===== src/rtl/rs_age.sv =====
// rs_age: age-ordered reservation station with single-wide issue.
// Entries wait for their two source operands. The CDB broadcast ports
// wake up matching operands. The oldest ready entry issues into a
// registered output stage, which iss_stall_i can hold.
// A branch resolution clears its mask bit in every held op on a correct
// prediction, and squashes the dependent ops on a recovery.
//
// Ports
//   clk, rst               clock, synchronous active-high reset
//   dp_*_i                 dispatch request and payload
//   cdb_vld_i, cdb_tag_i   CDB_NUM tag broadcasts, port p at [p*PRF_IDX_W +: PRF_IDX_W]
//   br_*_i                 branch resolution (correct / recovery, one-hot tag)
//   iss_stall_i            downstream cannot take the output register
//   iss_*_o                registered issue payload
//   full_o, free_cnt_o     occupancy, registered

`ifndef FU_SEL_NONE
`define FU_SEL_NONE 0
`endif

module rs_age #(
   parameter int unsigned ENT_NUM   = 16,
   parameter int unsigned CDB_NUM   = 2,
   parameter int unsigned PRF_IDX_W = 6,
   parameter int unsigned ROB_IDX_W = 5,
   parameter int unsigned BR_MASK_W = 4,
   parameter int unsigned FU_SEL_W  = 3
) (
   input  logic                           clk,
   input  logic                           rst,
   input  logic                           dp_vld_i,
   input  logic [PRF_IDX_W-1:0]           dp_opa_tag_i,
   input  logic [PRF_IDX_W-1:0]           dp_opb_tag_i,
   input  logic [PRF_IDX_W-1:0]           dp_dest_tag_i,
   input  logic                           dp_opa_rdy_i,
   input  logic                           dp_opb_rdy_i,
   input  logic [FU_SEL_W-1:0]            dp_fu_sel_i,
   input  logic [31:0]                    dp_IR_i,
   input  logic [ROB_IDX_W-1:0]           dp_rob_idx_i,
   input  logic [BR_MASK_W-1:0]           dp_br_mask_i,
   input  logic [CDB_NUM-1:0]             cdb_vld_i,
   input  logic [CDB_NUM*PRF_IDX_W-1:0]   cdb_tag_i,
   input  logic                           br_pred_correct_i,
   input  logic                           br_recovery_i,
   input  logic [BR_MASK_W-1:0]           br_tag_fix_i,
   input  logic                           iss_stall_i,
   output logic                           iss_vld_o,
   output logic [PRF_IDX_W-1:0]           iss_opa_tag_o,
   output logic [PRF_IDX_W-1:0]           iss_opb_tag_o,
   output logic [PRF_IDX_W-1:0]           iss_dest_tag_o,
   output logic [FU_SEL_W-1:0]            iss_fu_sel_o,
   output logic [31:0]                    iss_IR_o,
   output logic [ROB_IDX_W-1:0]           iss_rob_idx_o,
   output logic [BR_MASK_W-1:0]           iss_br_mask_o,
   output logic                           full_o,
   output logic [$clog2(ENT_NUM+1)-1:0]   free_cnt_o
);

   localparam int unsigned IDX_W = $clog2(ENT_NUM);
   localparam int unsigned CNT_W = $clog2(ENT_NUM+1);

   typedef struct packed {
      logic [PRF_IDX_W-1:0] opa_tag;
      logic [PRF_IDX_W-1:0] opb_tag;
      logic [PRF_IDX_W-1:0] dest_tag;
      logic                 opa_rdy;
      logic                 opb_rdy;
      logic [FU_SEL_W-1:0]  fu_sel;
      logic [31:0]          ir;
      logic [ROB_IDX_W-1:0] rob_idx;
      logic [BR_MASK_W-1:0] br_mask;
   } ent_t;

   logic [ENT_NUM-1:0] vld_q, vld_d, rdy, grant;
   ent_t               ent_q [ENT_NUM];
   // older_q[i][j] set means entry i was dispatched before entry j
   logic [ENT_NUM-1:0] older_q [ENT_NUM];

   logic [IDX_W-1:0]     free_idx, iss_idx;
   logic                 free_found, any_grant;
   logic                 dp_acc, iss_en, iss_fire;
   logic [BR_MASK_W-1:0] fix_clr;
   logic [CNT_W-1:0]     free_cnt_d;
   ent_t                 dp_ent;

   // True when any valid CDB port carries tag
   function automatic logic cdb_hit(input logic [PRF_IDX_W-1:0]         tag,
                                    input logic [CDB_NUM-1:0]           vld,
                                    input logic [CDB_NUM*PRF_IDX_W-1:0] tags);
      logic hit;
      hit = 1'b0;
      for (int p = 0; p < int'(CDB_NUM); p++)
         if (vld[p] && (tags[p*PRF_IDX_W +: PRF_IDX_W] == tag)) hit = 1'b1;
      return hit;
   endfunction

   // Control qualifiers: recovery blocks dispatch and issue and overrides a correct prediction
   always_comb begin
      dp_acc  = dp_vld_i & ~full_o & ~br_recovery_i;
      iss_en  = ~br_recovery_i & (~iss_vld_o | ~iss_stall_i);
      fix_clr = (br_pred_correct_i && !br_recovery_i) ? br_tag_fix_i : '0;
   end

   // Oldest-ready select: an entry is blocked by any older ready entry
   always_comb begin
      rdy       = '0;
      grant     = '0;
      iss_idx   = '0;
      for (int i = 0; i < int'(ENT_NUM); i++)
         rdy[i] = vld_q[i] & ent_q[i].opa_rdy & ent_q[i].opb_rdy;
      for (int i = 0; i < int'(ENT_NUM); i++) begin
         grant[i] = rdy[i];
         for (int j = 0; j < int'(ENT_NUM); j++)
            if ((j != i) && rdy[j] && older_q[j][i]) grant[i] = 1'b0;
      end
      for (int i = 0; i < int'(ENT_NUM); i++)
         if (grant[i]) iss_idx = IDX_W'(i);
      any_grant = |grant;
      iss_fire  = iss_en & any_grant;
   end

   // Lowest-index free slot and the dispatch payload with CDB bypass
   always_comb begin
      free_idx   = '0;
      free_found = 1'b0;
      for (int i = 0; i < int'(ENT_NUM); i++)
         if (!vld_q[i] && !free_found) begin
            free_idx   = IDX_W'(i);
            free_found = 1'b1;
         end
      dp_ent.opa_tag  = dp_opa_tag_i;
      dp_ent.opb_tag  = dp_opb_tag_i;
      dp_ent.dest_tag = dp_dest_tag_i;
      dp_ent.opa_rdy  = dp_opa_rdy_i | cdb_hit(dp_opa_tag_i, cdb_vld_i, cdb_tag_i);
      dp_ent.opb_rdy  = dp_opb_rdy_i | cdb_hit(dp_opb_tag_i, cdb_vld_i, cdb_tag_i);
      dp_ent.fu_sel   = dp_fu_sel_i;
      dp_ent.ir       = dp_IR_i;
      dp_ent.rob_idx  = dp_rob_idx_i;
      dp_ent.br_mask  = dp_br_mask_i & ~fix_clr;
   end

   // Next valid vector and the occupancy it implies
   always_comb begin
      vld_d = vld_q;
      for (int i = 0; i < int'(ENT_NUM); i++)
         if (br_recovery_i && |(ent_q[i].br_mask & br_tag_fix_i)) vld_d[i] = 1'b0;
      if (iss_fire) vld_d[iss_idx] = 1'b0;
      if (dp_acc)   vld_d[free_idx] = 1'b1;
      free_cnt_d = '0;
      for (int i = 0; i < int'(ENT_NUM); i++)
         if (!vld_d[i]) free_cnt_d = free_cnt_d + CNT_W'(1);
   end

   // Entry array, age matrix and occupancy
   always_ff @(posedge clk) begin
      if (rst) begin
         vld_q      <= '0;
         full_o     <= 1'b0;
         free_cnt_o <= CNT_W'(ENT_NUM);
         for (int i = 0; i < int'(ENT_NUM); i++) begin
            ent_q[i]   <= '0;
            older_q[i] <= '0;
         end
      end else begin
         vld_q      <= vld_d;
         full_o     <= &vld_d;
         free_cnt_o <= free_cnt_d;
         for (int i = 0; i < int'(ENT_NUM); i++) begin
            ent_q[i].opa_rdy <= ent_q[i].opa_rdy | cdb_hit(ent_q[i].opa_tag, cdb_vld_i, cdb_tag_i);
            ent_q[i].opb_rdy <= ent_q[i].opb_rdy | cdb_hit(ent_q[i].opb_tag, cdb_vld_i, cdb_tag_i);
            ent_q[i].br_mask <= ent_q[i].br_mask & ~fix_clr;
         end
         if (dp_acc) begin
            ent_q[free_idx] <= dp_ent;
            // The new entry is younger than every other slot
            for (int i = 0; i < int'(ENT_NUM); i++)
               if (IDX_W'(i) != free_idx) older_q[i][free_idx] <= 1'b1;
            older_q[free_idx] <= '0;
         end
      end
   end

   // Issue output register
   always_ff @(posedge clk) begin
      if (rst) begin
         iss_vld_o      <= 1'b0;
         iss_opa_tag_o  <= '0;
         iss_opb_tag_o  <= '0;
         iss_dest_tag_o <= '0;
         iss_fu_sel_o   <= FU_SEL_W'(`FU_SEL_NONE);
         iss_IR_o       <= '0;
         iss_rob_idx_o  <= '0;
         iss_br_mask_o  <= '0;
      end else begin
         iss_br_mask_o <= iss_br_mask_o & ~fix_clr;
         if (br_recovery_i) begin
            if (|(iss_br_mask_o & br_tag_fix_i)) iss_vld_o <= 1'b0;
         end else if (iss_en) begin
            iss_vld_o <= any_grant;
            if (any_grant) begin
               iss_opa_tag_o  <= ent_q[iss_idx].opa_tag;
               iss_opb_tag_o  <= ent_q[iss_idx].opb_tag;
               iss_dest_tag_o <= ent_q[iss_idx].dest_tag;
               iss_fu_sel_o   <= ent_q[iss_idx].fu_sel;
               iss_IR_o       <= ent_q[iss_idx].ir;
               iss_rob_idx_o  <= ent_q[iss_idx].rob_idx;
               iss_br_mask_o  <= ent_q[iss_idx].br_mask & ~fix_clr;
            end
         end
      end
   end

endmodule


===== config.mk =====
export PLATFORM = asap7
export DESIGN_NAME = rs_age
export DESIGN_NICKNAME = d
export VERILOG_FILES = /design/src/rtl/rs_age.sv
export SDC_FILE = /design/constraint.sdc
export NUM_CORES = 2
export LEC_CHECK = 0
export ABC_AREA = 1
export BUFFER_PORTS_ARGS = -buffer_cell BUFx2_ASAP7_75t_R
export CORE_ASPECT_RATIO = 1.1
export CORE_UTILIZATION = 60
export CORNER = WC
export CTS_CLUSTER_SIZE = 16
export DETAILED_ROUTE_END_ITERATION = 7
export HOLD_SLACK_MARGIN = 15.0
export PLACE_DENSITY = 0.84
export SLEW_MARGIN = 0
export SYNTH_ARGS = -nofsm -noshare
export SYNTH_HDL_FRONTEND = slang
export SYNTH_SLANG_ARGS = --single-unit

===== constraint.sdc =====
# times in ps, capacitances in fF
create_clock -name clk -period 3450 [get_ports clk]
set_input_delay 172.5 -clock clk [delete_from_list [all_inputs] [get_ports clk]]
set_output_delay 172.5 -clock clk [all_outputs]
set_load 2 [all_outputs]

==> impl_metrics.py <==
metrics = {
    "clock_network": {
        "ctsResizeCount": 0,
        "cts-root-buf": "BUFx8",
        "clock_latency_ps": 181,
        "hold_buffers": 0,
        "cts_buffers": 94,
        "cts_buffer_depth": 3,
        "cts_tree": "built",
        "cts.sinks": 1349,
        "cts_setup_buffers": 0,
        "clkTransAtPathRegs_ps": 22,
        "ctsHtreeMaxLevel": 3,
    },
    "synthesis": {
        "avgSynthCellArea_um2": 0.127,
        "yosysUniqueCellTypes": 46,
        "synth_top_cell_by_area": "DFFHQNx1",
        "synth_xor_xnor_area_share_pct": 3.23,
        "synth_comb_area_leader": "compound AO/OA/AOI/OAI gates",
        "syn_area_um2": 994,
        "yosys-top-cells-area": "DFFHQNx1 40%, BUFx2 11%, AO32x1 11%",
        "synth_most_common_cell": "BUFx2",
        "yosys_warnings": 1,
        "synth-seq-cells": 1349,
        "synthCells": 7849,
        "syn-num-nets": 7945,
        "ys.flop_type": "DFFHQNx1",
        "synth_common_cells": "1540 x BUFx2, 1438 x INVx1, 1349 x DFFHQNx1, 908 x AO32x1, 409 x OA21x2",
        "yosysSeqAreaShare_pct": 39.6,
        "synth_top_area_share_pct": 39.6,
        "async_flop_share_pct": 0,
        "synth_compound_area_share_pct": 32.4,
        "yosys.area_share.simple_pct": 6.72,
        "synth-adder-area-share_pct": 0.164,
    },
    "drt": {
        "routedWlPerCell_um": 3.90,
        "wl_m4_mm": 5.44,
        "top_layer": "M7",
        "routed_wl_mm": 27.5,
        "drc": 0,
        "m3WireLength_mm": 13.0,
        "antenna_left": 0,
        "via_per_inst": 10.3,
        "vias": 72400,
        "dr.pass1.iters": 6,
        "m2_length_mm": 7.09,
        "dr.first_iter.drc_count": 2607,
    },
    "floorplanning": {
        "rows": 157,
        "dieArea_um2": 1820,
        "design.core.area_um2": 1640,
        "ios": 157,
        "initial_core_util_pct": 60.5,
        "dieWidth_um": 40.8,
        "die_h_um": 44.7,
    },
    "power": {
        "p_int_uw": 533,
        "powerDensity_nw_per_um2": 751,
        "swShare_pct": 23.4,
        "p_clk_share_pct": 39.2,
        "power.switching_uw": 166,
        "irDropWorstVdd_v": 0.000449,
        "p_comb_share_pct": 8.1,
        "p_seq_share_pct": 52.7,
        "power_leakage_nw": 10900,
    },
    "global_routing": {
        "grt_pass1_wl_mm": 38.8,
        "grt_start_max_net_pins": 127,
        "grt_pass1_vias": 62500,
        "grtUsageTotal_pct": 17.3,
        "grt-ovfl-total": 0,
    },
    "cells_and_area": {
        "nets": 6744,
        "area_growth_pct": -4.94,
        "antenna_cells": 0,
        "drive_gt1_share_pct": 17.5,
        "layout.cells.non_filler": 7050,
        "fin_area_um2": 945,
    },
    "setup_path": {
        "setup.worst_path.class": "register to register",
        "crit_required_ps": 3595,
        "critPathBufInv": 9,
        "cp_top_family": "adder cells",
        "worstPathArrival_ps": 2298,
        "slowest_delay_ps": 166,
        "critPathMaxFanout": 59,
        "cpMaxStageDelayCell": "FAx1",
        "startpoint_type": "register",
        "worstSetupEndpointType": "register",
    },
    "timing": {
        "final.min_clock_period_ps": 2153,
        "rsz0062_at_grt": "false",
        "report.final.slew_viol_count": 19,
        "fin_hold_ws_ps": 49.4,
        "setup_tns_ps": 0,
        "fin_ws_ps": 1297,
        "skew_ps": 32.9,
        "post-route-period-util_pct": 62.4,
        "worstMarginPinSlew_ps": 327,
        "setup_violations": 0,
        "worst_slew_margin_rel_pct": -2.17,
        "max_freq_ghz": 0.464,
        "finalHoldViolCount": 0,
    },
    "placed_design": {
        "pre_cts_ws_ps": 1340,
        "place_inst": 6945,
        "port_buffers": 156,
        "placed_area_um2": 913,
        "place_congestion": 0.676,
        "hpwlAfterDp_mm": 16.4,
    },
    "outcome": {
        "status": "complete, but fails checks",
        "violations": "max-slew violations",
    },
    "hold_path": {
        "hp-class": "input port to register",
    },
    "flow_run": {
        "maxCapViolCount": 0,
    },
}
layout by cell type (no fill, tap or decap), types with 53 or more instances in the layout:
cell and n:
BUFx16f 85, AOI221x1 152, NOR2x1 127, AND3x1 116
INVx1 1430, OAI21x1 53, AOI211x1 60, AO221x1 86
XNOR2x2 104, XOR2x2 95, AO22x1 387, AO32x1 908
BUFx2 211, OR3x1 58, NAND2x1 159, AO21x1 230
OA211x2 97, AOI22x1 170, OA21x2 409, DFFHQNx1 1349
worst paths after layout:
| check | slack [ps] | start | cells past startpoint | end |
|---|---|---|---|---|
| setup / recovery | 1297 | vld_q[2] | 35 | free_cnt_o[2] |
| hold / removal | 49 | rst | 2 | iss_opa_tag_o[5] |
| setup reg to reg | 1297 | vld_q[2] | 35 | free_cnt_o[2] |
| hold reg to reg | 85 | older_q[0][7] | 1 | older_q[0][7] |
cell families (layout without fill, tap and decap cells):
family / after synthesis / after routing
DFF: 1349 / 1349
xor gates and xnor gates: 200 / 200
AOI/OAI and AO/OA: 2611 / 2611
and+or+nand+nor: 668 / 668
adders and majority gates: 8 / 8
buffers and inverters: 3013 / 1821
final cells by class:
cell class,instances,area [um^2]
clock buffer,98,29.3
clock inverter,7,3.11
sequential,1349,393
tap,393,11.5
fill,7321,698
timing repair buffer,265,21.4
inverter,1451,64.0
multi-input combinational,3487,423
flip-flops by register name, indices dropped and copies added (netlist names), 4 cells and up:
signal and cells:
iss_dest_tag_o 6, older_q 240, ent_q 1024, iss_br_mask_o 4, iss_opb_tag_o 6, iss_IR_o 32
iss_rob_idx_o 5, iss_opa_tag_o 6, free_cnt_o 5, vld_q 16
stage by stage:
step	power [mW]	util, %
global route	0.718	57.5
global placement	0.441	55.5
finish	0.710	57.5
CTS	0.705	57.5
detailed placement	0.441	55.5
floorplan	0.435	-
power groups by stage:
stage / sequential, mW / combinational, mW / clock [mW]
after global routing: 0.374 / 0.0582 / 0.286
after CTS: 0.374 / 0.0558 / 0.275
final: 0.374 / 0.0574 / 0.279
after detailed placement: 0.386 / 0.0557 / 0
after floorplan: 0.385 / 0.0492 / 0
after global placement: 0.386 / 0.0553 / 0
metal layers:
layer	global-route usage [%]	vias to the layer above
M4	6.77	1238
M5	6.72	83
M6	0.114	35
M1	-	24200
M3	35.2	8742
M7	0.698	-
M2	35.8	38100
(Power assumes the default switching activity.)
